==> src/rtl/sfx_sequencer.sv <==
// Sound-effect sequencer: turns one-cycle game-event pulses into timed note-code
// melodies for the piezo tone generator, with priority preemption and muting.
module sfx_sequencer #(
  parameter int TICK_DIV = 1000,
  parameter int NOTE_MS  = 150,
  parameter int GAP_MS   = 20
) (
  input  logic       clk_1MHz,
  input  logic       rst,
  input  logic       mute,
  input  logic       trig_hit,
  input  logic       trig_miss,
  input  logic       trig_start,
  input  logic       trig_over,
  output logic [3:0] mode,
  output logic       busy,
  output logic       done
);

  typedef enum logic [1:0] {IDLE, NOTE, GAP} state_t;
  // Encoding doubles as priority: a larger value preempts a smaller one.
  typedef enum logic [1:0] {MEL_HIT, MEL_MISS, MEL_START, MEL_OVER} mel_t;

  localparam logic [15:0] PRE_MAX   = 16'(TICK_DIV - 1);
  localparam logic [7:0]  NOTE_LAST = 8'(NOTE_MS - 1);
  localparam logic [7:0]  GAP_LAST  = 8'(GAP_MS - 1);

  function automatic logic [3:0] rom_note(input mel_t m, input logic [1:0] i);
    logic [3:0] n;
    n = 4'd0;
    case (m)
      MEL_HIT:   n = i[0] ? 4'd8 : 4'd5;
      MEL_MISS:  n = i[0] ? 4'd1 : 4'd3;
      MEL_START:
        case (i)
          2'd0:    n = 4'd1;
          2'd1:    n = 4'd3;
          2'd2:    n = 4'd5;
          default: n = 4'd8;
        endcase
      default:
        case (i)
          2'd0:    n = 4'd8;
          2'd1:    n = 4'd5;
          2'd2:    n = 4'd3;
          default: n = 4'd1;
        endcase
    endcase
    return n;
  endfunction

  state_t      state_q, state_n;
  mel_t        mel_q, mel_n, trig_mel;
  logic [1:0]  idx_q, idx_n, last_idx;
  logic [15:0] pre_q, pre_n;
  logic [7:0]  ms_q, ms_n;
  logic [3:0]  mode_q, mode_n;
  logic        done_q, done_n;
  logic        any_trig, tick, note_end, gap_end, final_end, accept;

  always_ff @(posedge clk_1MHz) begin
    if (!rst) begin
      state_q <= IDLE;
      mel_q   <= MEL_HIT;
      idx_q   <= 2'd0;
      pre_q   <= 16'd0;
      ms_q    <= 8'd0;
      mode_q  <= 4'd0;
      done_q  <= 1'b0;
    end else begin
      state_q <= state_n;
      mel_q   <= mel_n;
      idx_q   <= idx_n;
      pre_q   <= pre_n;
      ms_q    <= ms_n;
      mode_q  <= mode_n;
      done_q  <= done_n;
    end
  end

  always_comb begin
    any_trig = trig_hit | trig_miss | trig_start | trig_over;
    if (trig_over)       trig_mel = MEL_OVER;
    else if (trig_start) trig_mel = MEL_START;
    else if (trig_miss)  trig_mel = MEL_MISS;
    else                 trig_mel = MEL_HIT;

    tick      = (pre_q == PRE_MAX);
    note_end  = (state_q == NOTE) && tick && (ms_q == NOTE_LAST);
    gap_end   = (state_q == GAP) && tick && (ms_q == GAP_LAST);
    last_idx  = (mel_q == MEL_HIT || mel_q == MEL_MISS) ? 2'd1 : 2'd3;
    final_end = gap_end && (idx_q == last_idx);
    // A trigger landing on the final gap expiry wins regardless of priority.
    accept    = any_trig && ((state_q == IDLE) || (trig_mel >= mel_q) || final_end);

    state_n = state_q;
    mel_n   = mel_q;
    idx_n   = idx_q;
    pre_n   = pre_q;
    ms_n    = ms_q;
    done_n  = 1'b0;

    if (accept) begin
      state_n = NOTE;
      mel_n   = trig_mel;
      idx_n   = 2'd0;
      pre_n   = 16'd0;
      ms_n    = 8'd0;
    end else begin
      case (state_q)
        IDLE: begin
          pre_n = 16'd0;
          ms_n  = 8'd0;
        end
        NOTE, GAP: begin
          if (note_end) begin
            state_n = GAP;
            pre_n   = 16'd0;
            ms_n    = 8'd0;
          end else if (gap_end) begin
            pre_n = 16'd0;
            ms_n  = 8'd0;
            if (final_end) begin
              state_n = IDLE;
              done_n  = 1'b1;
            end else begin
              state_n = NOTE;
              idx_n   = idx_q + 2'd1;
            end
          end else if (tick) begin
            pre_n = 16'd0;
            ms_n  = ms_q + 8'd1;
          end else begin
            pre_n = pre_q + 16'd1;
          end
        end
        default: state_n = IDLE;
      endcase
    end

    mode_n = (state_n == NOTE && !mute) ? rom_note(mel_n, idx_n) : 4'd0;
  end

  assign mode = mode_q;
  assign busy = (state_q != IDLE);
  assign done = done_q;

endmodule
==> config.mk <==
export PLATFORM = ihp-sg13g2
export DESIGN_NAME = sfx_sequencer
export DESIGN_NICKNAME = d
export VERILOG_FILES = /design/src/rtl/sfx_sequencer.sv
export SDC_FILE = /design/constraint.sdc
export NUM_CORES = 1
export LEC_CHECK = 0
export ABC_CLOCK_PERIOD_IN_PS = 4350
export BUFFER_PORTS_ARGS = -buffer_cell sg13g2_buf_2
export CORE_ASPECT_RATIO = 0.6
export CORE_MARGIN = 20
export CORE_UTILIZATION = 58
export DETAILED_ROUTE_END_ITERATION = 10
export PLACE_DENSITY = 0.77
export SKIP_CTS_REPAIR_TIMING = 1
export SLEW_MARGIN = 20
export SYNTH_ARGS = -nofsm -noshare
export SYNTH_HDL_FRONTEND = slang
export SYNTH_SLANG_ARGS = --single-unit
==> constraint.sdc <==
create_clock -name clk_1MHz -period 4.35 [get_ports clk_1MHz]
set_clock_uncertainty 0.1 [all_clocks]
set_input_delay 0.435 -clock clk_1MHz [delete_from_list [all_inputs] [get_ports clk_1MHz]]
set_output_delay 0.435 -clock clk_1MHz [all_outputs]
set_load 0.03 [all_outputs]
[Yosys cells after proc, flatten, opt, wreduce, memory -nomap -nowiden]
Cells that the tools add are included.
Operators by class
  add/subtract/negate cells: 3
  $lt $le $gt $ge: 1
  eq/ne operators: 13
  multiplexer cells: 29
  bitwise gates (word level): 6
  reductions and logical operators: 22
Operators by type and width (count)
  16-bit 2-to-1 mux: 3
  4-bit one-hot mux with 3 select lines: 3
  16-bit one-hot mux with 2 select lines: 1
  2-bit 2-to-1 mux: 13
  8-bit 2-to-1 mux: 3
  16-bit by 1-bit adder with 16-bit output, second input constant: 1
  16-bit by 10-bit == test with 1-bit output, second input constant: 1
  8-bit one-hot mux with 2 select lines: 1
  2-bit by 1-bit == test with 1-bit output, second input constant: 5
  8-bit by 1-bit adder with 8-bit output, second input constant: 1
  8-bit by 5-bit == test with 1-bit output, second input constant: 1
  8-bit == test, second input constant: 1
  2-bit logical NOT: 4
  1-bit logical AND: 7
  2-bit == test, second input constant: 3
  5-bit OR reduction: 1
  4-bit 2-to-1 mux: 1
  4-bit inequality test, second input constant: 1
  2-bit one-hot mux with 2 select lines: 1
  2-bit AND reduction: 2
  2-bit nonzero test: 2
  2-bit OR reduction: 2
  1-bit logical OR: 3
  1-bit 2-to-1 mux: 3
  6 further kinds: 10
Word-level totals
  flip-flop bits (word level): 35
  bits of input ports: 7
  output and inout port bits: 6
  logic and storage cells: 81

[Depth between registers and ports, before layout]
Gate-level depths: netlist of run 1.
  depth after elaboration: 13
  gate-level depth with buffers: 9
  depth with buffers taken out: 7

[Least setup slack after synthesis of run 1]
Ideal clock, no wire load.
  kind: register to register
  from: register state_q[1]
  to: register mode_q[2] (netlist: mode[2])
  data arrival time: 1.294 ns
  slack: 2.839 ns
  stages on the path, launching flop included: 8
  path buffers: 0
  clock period less this slack: 1.511 ns
  path through: dfrbpq_1 -> nor2b_2 -> and4_1 -> nand4_1 -> a21oi_1 -> mux2_1 -> nor4_1 -> a21o_1
On the way
  word-level cells in the longest chain between the ends: 12
  elaborated cells on any way between the ends: 36
  classes of those cells: eq/ne: 7; mux: 15; reduce/logical: 14
Ends and longest elaborated chain
  start: declaration: RTL line 52  | state_t state_q, state_n;
  start signal: assignment: RTL line 71  | state_q <= state_n;
  2-bit == test: RTL line 90, 110
  1-bit logical AND (2 in series): RTL line 90  | gap_end = (state_q == GAP) && tick && (ms_q == GAP_LAST);
  1-bit logical AND: RTL line 92  | final_end = gap_end && (idx_q == last_idx);
  2-bit 2-to-1 mux or 1-bit 2-to-1 mux (tied branches): RTL line 123  | if (final_end) begin
  2-bit 2-to-1 mux: RTL line 120  | end else if (gap_end) begin
  2-bit 2-to-1 mux: RTL line 116  | if (note_end) begin
  2-bit 2-to-1 mux or 2-bit one-hot mux with 2 select lines (tied branches): RTL line 110  | case (state_q)
  2-bit 2-to-1 mux: RTL line 103  | if (accept) begin
  2-bit == test, or another cell as far along: RTL line 35, 42
  4-bit one-hot mux with 3 select lines, or another cell as far along: RTL line 42  | case (i)
  4-bit one-hot mux with 3 select lines or 2-bit AND reduction (tied branches)
  end signal: assignment: RTL line 76  | mode_q <= mode_n;
  end: declaration: RTL line 57  | logic [3:0] mode_q, mode_n;
Several ways; a longest one is shown, not always the timed one.
A chain may end at the register's enable or synchronous reset.

[Worst setup path in the final report of run 1]
  from: register pre_q[0]
  to: register mode_q[0] (netlist: mode[0])
On the way
  word-level cells in the longest chain between the ends: 12
  elaborated cells on any way between the ends: 32
  classes of those cells: eq/ne: 6; mux: 15; reduce/logical: 11
Ends and longest elaborated chain
  start: declaration: RTL line 55  | logic [15:0] pre_q, pre_n;
  start signal: assignment: RTL line 74  | pre_q <= pre_n;
  16-bit by 10-bit == test with 1-bit output (*): RTL line 88  | tick = (pre_q == PRE_MAX);
  1-bit logical AND (2 in series): RTL line 90
  1-bit logical AND: RTL line 92
  2-bit 2-to-1 mux or 1-bit 2-to-1 mux (tied branches): RTL line 123
  2-bit 2-to-1 mux: RTL line 120
  2-bit 2-to-1 mux: RTL line 116
  2-bit 2-to-1 mux or 2-bit one-hot mux with 2 select lines (tied branches): RTL line 110
  2-bit 2-to-1 mux: RTL line 103
  2-bit == test, or another cell as far along: RTL line 35, 42
  4-bit one-hot mux with 3 select lines, or another cell as far along: RTL line 42
  4-bit one-hot mux with 3 select lines or 2-bit AND reduction (tied branches)
Mark *: on every way between the ends. The rest lies on a longest branch, timed or not.

==> results_tabular.tex, run 1 <==
\begin{tabular}{lr}
\hline
Metric & Value \\
\hline
\multicolumn{2}{l}{\textbf{Floorplan}} \\
Die outline width & approximately 140 µm \\
Placeable core region & just under 6000 µm² \\
Well tap count & 0 \\
Die span in y & 102.7 µm \\
Cell Rows & 15 \\
Initial core utilization & between 60\% and 70\% \\
Die area & $\sim$15000 µm² \\
I/O pin total & 13 \\
\multicolumn{2}{l}{\textbf{Place}} \\
Dpl ws & around 2.6 ns \\
Number of port buffers & 12 \\
Detailed-placement wirelength estimate & 5.099 mm \\
Placer Congestion & approximately 0.50 \\
Placed cell areas & 4111 µm² \\
\multicolumn{2}{l}{\textbf{Synthesis}} \\
Mapped Area & between 3000 and 4000 µm² \\
Count of yosys warnings during synthesis & 1 \\
Proportion of synthesized chip area in sequential cells & around 45\% \\
Total of flip-flops plus latches after synthesis & 35 \\
Synthesized area per cell & between 15 and 20 µm² \\
Unique cell type count in the Yosys netlist & 33 \\
Post-Syn Instances & around 250 \\
\multicolumn{2}{l}{\textbf{Hold path}} \\
Source of the worst hold timing path & pre\_q[6] \\
Tightest Hold Check Type & register to register \\
Cells on Worst Hold Path & 2 \\
End of the worst hold path & pre\_q[6] \\
\multicolumn{2}{l}{\textbf{Setup path}} \\
Worst setup path class & register to register \\
Element type at the critical path start & register \\
Startpoint of the worst register-to-register path & pre\_q[0] \\
Reg-to-reg critical path endpoint & mode[0] \\
Type of element capturing the critical path & register \\
CP Max Fanout & 6 \\
CP required & $\sim$4.4 ns \\
Data arrival, critical path & roughly 1.9 ns \\
Worst Reg-to-Reg Cells & 7 \\
Reg-to-reg setup timing slack & 2.50 ns \\
\multicolumn{2}{l}{\textbf{Routing}} \\
Average routed wire per standard cell & about 22 µm \\
Count of vias placed by the detailed router & roughly 1.8k \\
Routed wire length & between 6 and 7 mm \\
Remaining routing DRC violations & 0 \\
Number of detailed-routing iterations run before antenna repair & 4 \\
Via-to-Cell Ratio & between 6 and 7 \\
DRC violation total after the first TritonRoute iteration & 120 \\
Remaining antenna violation count & 0 \\
\multicolumn{2}{l}{\textbf{Global routing}} \\
Wire length of the first global-routing pass & about 11 mm \\
Vias in the first global route & between 1.5k and 2k \\
Antenna violations before repair & 0 \\
Overflow after GRT & 0 \\
Total Routing Usage GR & 6.416\% \\
Pin count of the biggest net entering global routing & 9 \\
\multicolumn{2}{l}{\textbf{Timing}} \\
Final TNS setup & 0 ns \\
Final-report hold violation count & 0 \\
Hold\_ws & $\sim$0.22 ns \\
Worst Setup Slack, final & between 2 and 3 ns \\
Period utilization & around 42\% \\
Final-report setup violation count & 0 \\
Worst slew margin & $\sim$87\% \\
Count of pins over their slew limit & 0 \\
Achievable Freq & $\sim$540 MHz \\
Time the final worst path needs with I/O delays and setup & roughly 1.8 ns \\
Slew at the pin with the worst max-slew slack & between 0.3 and 0.4 ns \\
Max-fanout violation count & 0 \\
Unrepaired setup endpoints after global routing & no \\
\multicolumn{2}{l}{\textbf{Final layout}} \\
Diodes inserted & 0 \\
Nets@finish & 306 \\
Fraction of layout instances using a drive strength above 1 & roughly a tenth \\
Highest-count cells in the layout ignoring fill and taps & dfrbpq\_1, tiehi, nor2\_1 \\
Non-Filler Cell Area, Final & roughly 4300 µm² \\
Synthesis-to-finish area growth & 12.37\% \\
\multicolumn{2}{l}{\textbf{Clock network}} \\
Maximum buffer depth of the clock tree & 2 \\
Clock H-tree levels & 3 \\
Number of CTS-inserted buffers & 9 \\
Clock sink count & 35 \\
CTS tree & done \\
Clock latency at the later pin of the worst-skew pair & about 0.23 ns \\
CTS root buf & buf\_4 \\
Clock transition at the registers of the reported paths & 0.04 ns \\
\multicolumn{2}{l}{\textbf{Pwr}} \\
Static Leakage & around 120 nW \\
Pwr per Cell Area & approximately 150 nW/µm² \\
Max VDD drop & $\sim$1.1 mV \\
Total power & about 0.63 mW \\
\multicolumn{2}{l}{\textbf{Job}} \\
Max-cap violations & 0 \\
\multicolumn{2}{l}{\textbf{Outcome}} \\
Result of the run & finished, final reports clean \\
\hline
\end{tabular}
[metrics by stage]
step                      utilization [%]  instances
after floorplan                         -        279
after global placement              69.62        288
after detailed placement            69.62        288
after CTS                           72.29        302
after global routing                72.29        302
final                               72.29        302
[power by group]
group	total, mW	internal [mW]	switching (mW)
Sequential	0.441	0.439	0.00287
Combinational	0.0349	0.0122	0.0226
Clock	0.157	0.0791	0.0780
[worst max path at each step]
stage / start / endpoint / slack, ns / depth (start not counted)
floorplan: state_q[1] / mode[2] / 2.84 / 7
global placement: trig_miss / pre_q[13] / 2.56 / 8
detailed placement: trig_start / ms_q[3] / 2.56 / 8
CTS: pre_q[0] / mode[0] / 2.55 / 7
global route: pre_q[7] / mode[0] / 2.40 / 7
finish: pre_q[0] / mode[0] / 2.50 / 7
[state kept, by name, summed over array words and instances, names as in the netlist]
signal and flops:
mode 4, state_q 2, idx_q 2, ms_q 8, mel_q 2, done 1
pre_q 16
[final cells by class]
type | count | area [µm²]
timing repair buffer | 15 | 130.6
fill | 293 | 1637
clock inverter | 5 | 27.22
inverter | 12 | 65.32
multi-input combinational | 191 | 1947
clock buffer | 9 | 130.6
sequential | 35 | 1715
tie | 35 | 254.0
[cells by family (layout without fill, tap and decap cells)]
kind of cell           Yosys count  count (layout)  synth area share, %
other                            1              35               0.1910
multiplexers                     4               4                2.006
AND/OR/NAND/NOR                133             133                33.48
XOR/XNOR                        14              14                5.349
buffers and inverters           18              41                3.438
AO/OA/AOI/OAI                   40              40                10.41
flip-flops                      35              35                45.13
[synthesized netlist by cell type, drive strengths merged]
cell | number | area (µm²)
dfrbpq | 35 | 1715
nor2 | 32 | 232.2
a21oi | 17 | 159.7
nand2 | 16 | 119.8
o21ai | 15 | 136.1
nand3 | 14 | 127.0
and2 | 12 | 110.7
inv | 12 | 65.32
nor2b | 11 | 103.4
nor3 | 9 | 81.65
nand4 | 8 | 87.09
xor2 | 8 | 116.1
nand3b | 7 | 88.91
nor4 | 7 | 108.9
buf | 6 | 65.32
xnor2 | 6 | 87.09
and3 | 4 | 50.80
and4 | 4 | 58.06
mux2 | 4 | 76.20
or4 | 4 | 58.06
a21o | 3 | 38.10
a22oi | 3 | 32.55
nand2b | 3 | 27.22
a221oi | 2 | 29.03
or2 | 2 | 18.14
tiehi | 1 | 7.258
[critical path, stage by stage, from the launching register on]
cell,delay (ns)
dfrbpq_1,0.24
and4_1,0.23
nand3_1,0.15
nor4_2,0.34
mux2_2,0.27
a21oi_1,0.12
or2_1,0.12
and4_1,0.15
[layer usage]
layer | track usage [%] | up-vias | share of wire, % | routed length [µm]
Metal1 | - | 961 | - | -
Metal2 | 13.44 | 844 | 46 | 3014
Metal3 | 12.29 | 30 | 53 | 3481
Metal4 | 0 | 0 | 1.6 | 105
Metal5 | 0 | - | 0 | 0
Power figures use the tool's default switching activity.
==> inputs of run 2 (changes only) <==
- ABC_CLOCK_PERIOD_IN_PS: 4350 -> 1900
- clock period: 4.35 -> 1.9 ns (I/O delays scaled with it)
==> results_tabular.tex, run 2 (synthesized netlist as in run 1, its figures left out) <==
\begin{tabular}{lr}
\hline
Metric & Value \\
\hline
\multicolumn{2}{l}{\textbf{Outcome}} \\
Result of the run & finished, final reports clean (unchanged) \\
\multicolumn{2}{l}{\textbf{Setup path}} \\
Reg-to-reg setup timing slack & 0.11 ns (was 2.50 ns) \\
Sequence of cells on the critical path & nor2b\_2 > and4\_1 > nand4\_1 > a21oi\_1 > mux2\_1 > nor4\_1 > a21o\_1 (was and4\_1 > nand3\_1 > nor4\_2 > mux2\_2 > a21oi\_1 > or2\_1 > and4\_1) \\
Element type at the critical path start & register (unchanged) \\
CP Max Fanout & 6 (unchanged) \\
CP required & 1.91 ns (was 4.36 ns) \\
Delay of the slowest cell on the worst path & 0.25 ns (was 0.34 ns) \\
Worst setup path class & register to register (unchanged) \\
Cell type of the slowest stage on the worst timing path & dfrbpq\_1 (was nor4\_2) \\
Type of element capturing the critical path & register (unchanged) \\
Data arrival, critical path & 1.80 ns (was 1.85 ns) \\
\multicolumn{2}{l}{\textbf{Timing}} \\
Time the final worst path needs with I/O delays and setup & 1.788 ns (was 1.848 ns) \\
Period utilization & 94.11\% (was 42.49\%) \\
Count of pins over their slew limit & 0 (unchanged) \\
Slew at the pin with the worst max-slew slack & 0.2648 ns (was 0.3367 ns) \\
Hold\_ws & 0.06364 ns (was 0.2171 ns) \\
Worst slew margin & 89.44\% (was 86.57\%) \\
Unrepaired setup endpoints after global routing & no (unchanged) \\
Achievable Freq & 559.2 MHz (was 541.0 MHz) \\
Max-fanout violation count & 0 (unchanged) \\
Final-report setup violation count & 0 (unchanged) \\
Worst Setup Slack, final & 0.1119 ns (was 2.502 ns) \\
Final-report hold violation count & 0 (unchanged) \\
Final TNS setup & 0 ns (unchanged) \\
\multicolumn{2}{l}{\textbf{Routing}} \\
Routed wire length & 6.398 mm (was 6.602 mm) \\
Remaining antenna violation count & 0 (unchanged) \\
Via-to-Cell Ratio & 5.859 (was 6.076) \\
Remaining routing DRC violations & 0 (unchanged) \\
DRC violation total after the first TritonRoute iteration & 96 (was 120) \\
Number of detailed-routing iterations run before antenna repair & 4 (unchanged) \\
Count of vias placed by the detailed router & 1793 (was 1835) \\
Average routed wire per standard cell & 20.91 µm (was 21.86 µm) \\
\multicolumn{2}{l}{\textbf{Final layout}} \\
Total area of multi-input combinational cells & 1947 µm² (unchanged) \\
Diodes inserted & 0 (unchanged) \\
Reg area & 1715 µm² (unchanged) \\
Filler cell count & 271 (was 293) \\
Register with the most flip-flops & pre\_q (unchanged) \\
Max reg flops & 16 (unchanged) \\
Highest-count cells in the layout ignoring fill and taps & dfrbpq\_1, tiehi, nor2\_1 (unchanged) \\
Nets@finish & 310 (was 306) \\
Fraction of layout instances using a drive strength above 1 & 10.78\% (was 9.934\%) \\
Synthesis-to-finish area growth & 13.28\% (was 12.37\%) \\
\multicolumn{2}{l}{\textbf{Clock network}} \\
Number of CTS-inserted buffers & 9 (unchanged) \\
Maximum buffer depth of the clock tree & 2 (unchanged) \\
Clock latency at the later pin of the worst-skew pair & 0.22 ns (was 0.23 ns) \\
CTS root buf & buf\_4 (unchanged) \\
CTS tree & done (unchanged) \\
Clock transition at the registers of the reported paths & 0.04 ns (about the same) \\
Clock H-tree levels & 3 (unchanged) \\
Clock sink count & 35 (unchanged) \\
\multicolumn{2}{l}{\textbf{Place}} \\
Dpl ws & 0.1848 ns (was 2.562 ns) \\
Number of port buffers & 12 (unchanged) \\
Detailed-placement wirelength estimate & 5.087 mm (was 5.099 mm) \\
Placer Congestion & 0.4987 (was 0.5032) \\
\multicolumn{2}{l}{\textbf{Global routing}} \\
Pin count of the biggest net entering global routing & 9 (unchanged) \\
Overflow after GRT & 0 (unchanged) \\
Wire length of the first global-routing pass & 10.19 mm (was 10.78 mm) \\
Vias in the first global route & 1859 (was 1887) \\
Total Routing Usage GR & 6.101\% (was 6.416\%) \\
Antenna violations before repair & 0 (unchanged) \\
\multicolumn{2}{l}{\textbf{Floorplan}} \\
I/O pin total & 13 (unchanged) \\
Well tap count & 0 (unchanged) \\
Initial core utilization & 64.33\% (unchanged) \\
Die span in y & 102.7 µm (unchanged) \\
Placeable core region & 5906 µm² (unchanged) \\
Die outline width & 144.5 µm (unchanged) \\
Die area & 14840 µm² (unchanged) \\
Cell Rows & 15 (unchanged) \\
\multicolumn{2}{l}{\textbf{Job}} \\
Max-cap violations & 0 (unchanged) \\
\multicolumn{2}{l}{\textbf{Pwr}} \\
Max VDD drop & 2.903 mV (was 1.050 mV) \\
Static Leakage & 117.7 nW (was 115.1 nW) \\
Pwr per Cell Area & 336.9 nW/µm² (was 148.4 nW/µm²) \\
Total power & 1.450 mW (was 0.6335 mW) \\
\multicolumn{2}{l}{\textbf{Hold path}} \\
Tightest Hold Check Type & input port to register (was register to register) \\
\hline
\end{tabular}
==> run 2: cell count changes in the layout (fill, tap and decap cells not counted), sizes merged <==
cell	previous run	this run
buf	24	28
==> run 2: critical path, delay by kind of cell (launching register included) <==
| family | cells | cell delay [ns] |
|---|---|---|
| AO/OA/AOI/OAI | 2 | 0.29 |
| AND/OR/NAND/NOR | 4 | 0.80 |
| flip-flops | 1 | 0.25 |
| multiplexers | 1 | 0.23 |
==> run 2: final cells by class <==
class	count	area share, %
Sequential cell	35	39.84
Tie cell	35	5.902
Clock buffer	9	3.035
Inverter	12	1.518
Timing Repair Buffer	19	3.836
Clock inverter	5	0.6324
Multi-Input combinational cell	191	45.24
==> run 2: per-stage QoR <==
| stage | instances | cell area [µm²] | util (%) |
|---|---|---|---|
| after floorplan | 279 | 4046 | - |
| after global placement | 292 | 4146 | 70.20 |
| after detailed placement | 292 | 4146 | 70.20 |
| after CTS | 306 | 4304 | 72.87 |
| after global routing | 306 | 4304 | 72.87 |
| final | 306 | 4304 | 72.87 |
==> run 2: power by group <==
part | switching, mW | total, mW | internal, mW
Sequential | 0.00649 | 1.01 | 1.00
Clock | 0.177 | 0.358 | 0.181
Combinational | 0.0515 | 0.0808 | 0.0293
==> run 2: routing by layer <==
layer / up-vias / track usage (%) / wire (µm)
Metal5: - / 0 / 19
Metal1: 968 / - / -
Metal3: 36 / 12.11 / 3450
Metal2: 787 / 11.97 / 2737
Metal4: 2 / 0.2506 / 190
==> run 2: path summary, 6_finish.rpt <==
check	cells past startpoint	endpoint	startpoint
setup / recovery	7	mode[2]	state_q[1]
hold / removal	2	state_q[0]	rst
setup reg to reg	7	mode[2]	state_q[1]
hold reg to reg	2	pre_q[6]	pre_q[6]
==> inputs of run 3 (changes only) <==
- REMOVE_ABC_BUFFERS: default -> 1
==> results_tabular.tex, run 3 (synthesized netlist as in run 1, its figures left out) <==
\begin{tabular}{lr}
\hline
Metric & Value \\
\hline
\multicolumn{2}{l}{\textbf{Global routing}} \\
Antenna violations before repair & 0 (unchanged) \\
Pin count of the biggest net entering global routing & 9 (unchanged) \\
Total Routing Usage GR & 6.195\% (was 6.101\%) \\
Wire length of the first global-routing pass & 10.53 mm (was 10.19 mm) \\
Overflow after GRT & 0 (unchanged) \\
Vias in the first global route & 1874 (was 1859) \\
\multicolumn{2}{l}{\textbf{Pwr}} \\
Combinational fraction of design power & 5.6\% (about the same) \\
Net Sw Power & 0.2343 mW (was 0.2351 mW) \\
Clock power share & 24.6\% (was 24.7\%) \\
Relative contribution of sequential cells to total power & 69.7\% (about the same) \\
Pwr per Cell Area & 336.3 nW/µm² (was 336.9 nW/µm²) \\
Internal & 1.215 mW (about the same) \\
Static Leakage & 114.9 nW (was 117.7 nW) \\
Max VDD drop & 3.139 mV (was 2.903 mV) \\
Sw Share & 16.17\% (was 16.22\%) \\
\multicolumn{2}{l}{\textbf{Final layout}} \\
Register with the most flip-flops & pre\_q (unchanged) \\
Non-Filler Cell Area, Final & 4309 µm² (was 4304 µm²) \\
Highest-count cells in the layout ignoring fill and taps & dfrbpq\_1, tiehi, nor2\_1 (unchanged) \\
Number of cells in the finished layout apart from fillers & 307 (was 306) \\
Nets@finish & 311 (was 310) \\
Fraction of layout instances using a drive strength above 1 & 10.42\% (was 10.78\%) \\
Diodes inserted & 0 (unchanged) \\
Max reg flops & 16 (unchanged) \\
Core utilization of the finished layout & 72.96\% (was 72.87\%) \\
Synthesis-to-finish area growth & 13.42\% (was 13.28\%) \\
\multicolumn{2}{l}{\textbf{Clock network}} \\
Clock sink count & 35 (unchanged) \\
Clock latency at the later pin of the worst-skew pair & 0.23 ns (was 0.22 ns) \\
CTS root buf & buf\_4 (unchanged) \\
Clock H-tree levels & 3 (unchanged) \\
Maximum buffer depth of the clock tree & 2 (unchanged) \\
Number of CTS-inserted buffers & 9 (unchanged) \\
CTS tree & done (unchanged) \\
Clock transition at the registers of the reported paths & 0.05 ns (was 0.04 ns) \\
\multicolumn{2}{l}{\textbf{Setup path}} \\
CP Max Fanout & 8 (was 6) \\
Reg-to-reg setup timing slack & 0.11 ns (about the same) \\
Element type at the critical path start & register (unchanged) \\
Reg-to-reg critical path endpoint & ms\_q[7] (was mode[2]) \\
Worst Reg-to-Reg Cells & 7 (unchanged) \\
Type of element capturing the critical path & register (unchanged) \\
CP required & 1.90 ns (was 1.91 ns) \\
Data arrival, critical path & 1.79 ns (was 1.80 ns) \\
Worst setup path class & register to register (unchanged) \\
Startpoint of the worst register-to-register path & pre\_q[0] (was state\_q[1]) \\
\multicolumn{2}{l}{\textbf{Floorplan}} \\
Well tap count & 0 (unchanged) \\
Initial core utilization & 64.33\% (unchanged) \\
Cell Rows & 15 (unchanged) \\
Placeable core region & 5906 µm² (unchanged) \\
Die span in y & 102.7 µm (unchanged) \\
Die outline width & 144.5 µm (unchanged) \\
Die area & 14840 µm² (unchanged) \\
I/O pin total & 13 (unchanged) \\
\multicolumn{2}{l}{\textbf{Timing}} \\
Max-fanout violation count & 0 (unchanged) \\
Final-report setup violation count & 0 (unchanged) \\
Final TNS setup & 0 ns (unchanged) \\
Unrepaired setup endpoints after global routing & no (unchanged) \\
Worst Setup Slack, final & 0.1113 ns (was 0.1119 ns) \\
Count of pins over their slew limit & 0 (unchanged) \\
Period utilization & 94.14\% (was 94.11\%) \\
Slew at the pin with the worst max-slew slack & 0.3369 ns (was 0.2648 ns) \\
Time the final worst path needs with I/O delays and setup & 1.789 ns (was 1.788 ns) \\
Worst slew margin & 86.56\% (was 89.44\%) \\
Achievable Freq & 559.1 MHz (was 559.2 MHz) \\
Final-report hold violation count & 0 (unchanged) \\
\multicolumn{2}{l}{\textbf{Routing}} \\
DRC violation total after the first TritonRoute iteration & 118 (was 96) \\
Remaining antenna violation count & 0 (unchanged) \\
Average routed wire per standard cell & 21.21 µm (was 20.91 µm) \\
Routed wire length & 6.510 mm (was 6.398 mm) \\
Count of vias placed by the detailed router & 1829 (was 1793) \\
Remaining routing DRC violations & 0 (unchanged) \\
Via-to-Cell Ratio & 5.958 (was 5.859) \\
Number of detailed-routing iterations run before antenna repair & 4 (unchanged) \\
\multicolumn{2}{l}{\textbf{Hold path}} \\
Tightest Hold Check Type & input port to register (unchanged) \\
End of the worst hold path & state\_q[0] (unchanged) \\
Source of the worst hold timing path & rst (unchanged) \\
Cells on Worst Hold Path & 2 (unchanged) \\
\multicolumn{2}{l}{\textbf{Place}} \\
Dpl ws & 0.1229 ns (was 0.1848 ns) \\
Detailed-placement wirelength estimate & 5.033 mm (was 5.087 mm) \\
Number of port buffers & 12 (unchanged) \\
Placed instance count & 293 (was 292) \\
Placer Congestion & 0.4971 (was 0.4987) \\
Placed cell areas & 4150 µm² (was 4146 µm²) \\
\multicolumn{2}{l}{\textbf{Outcome}} \\
Result of the run & finished, final reports clean (unchanged) \\
\multicolumn{2}{l}{\textbf{Job}} \\
Max-cap violations & 0 (unchanged) \\
\hline
\end{tabular}
## run 3: worst max-delay path, stage by stage (launching register included)
cell      delay, ns
dfrbpq_1       0.24
nand4_1        0.24
or4_1          0.32
o21ai_1        0.13
a21oi_1        0.24
buf_1          0.13
or4_1          0.20
a21oi_1        0.07
## run 3: how the worst max path moves through the flow
stage / start / end / cells past startpoint
global route: state_q[1] / mode[2] / 7
floorplan: state_q[1] / mode[2] / 7
finish: pre_q[0] / ms_q[7] / 7
CTS: state_q[1] / ms_q[0] / 7
global placement: state_q[1] / pre_q[15] / 7
detailed placement: state_q[1] / pre_q[14] / 7
## run 3: per-stage QoR
step           power (mW)  hold WS (ns)
2_1_floorplan       1.076        0.1733
3_3_place_gp        1.101        0.1967
3_5_place_dp        1.102        0.2048
4_1_cts             1.454       0.05565
5_1_grt             1.492       0.04702
6_report            1.449       0.06788
## run 3: final cells by class
cell class / instances / area (µm²)
Multi-Input combinational cell: 191 / 1947
Clock buffer: 9 / 130.6
Timing Repair Buffer: 20 / 170.6
Clock inverter: 5 / 27.22
Fill cell: 286 / 1597
Inverter: 12 / 65.32
Tie cell: 35 / 254.0
Sequential cell: 35 / 1715
## run 3: power groups by stage
stage	logic, mW	clock network, mW	registers [mW]
CTS	0.0801	0.363	1.01
detailed placement	0.0796	0	1.02
floorplan	0.0515	0	1.02
finish	0.0816	0.357	1.01
global route	0.0900	0.391	1.01
global placement	0.0782	0	1.02
## run 3: layer usage
metal	GRT usage, %	routed length [µm]	share of wire [%]
Metal2	13.35	3053	47
Metal3	11.59	3334	51
Metal4	0	122	1.9
Metal5	0	0	0
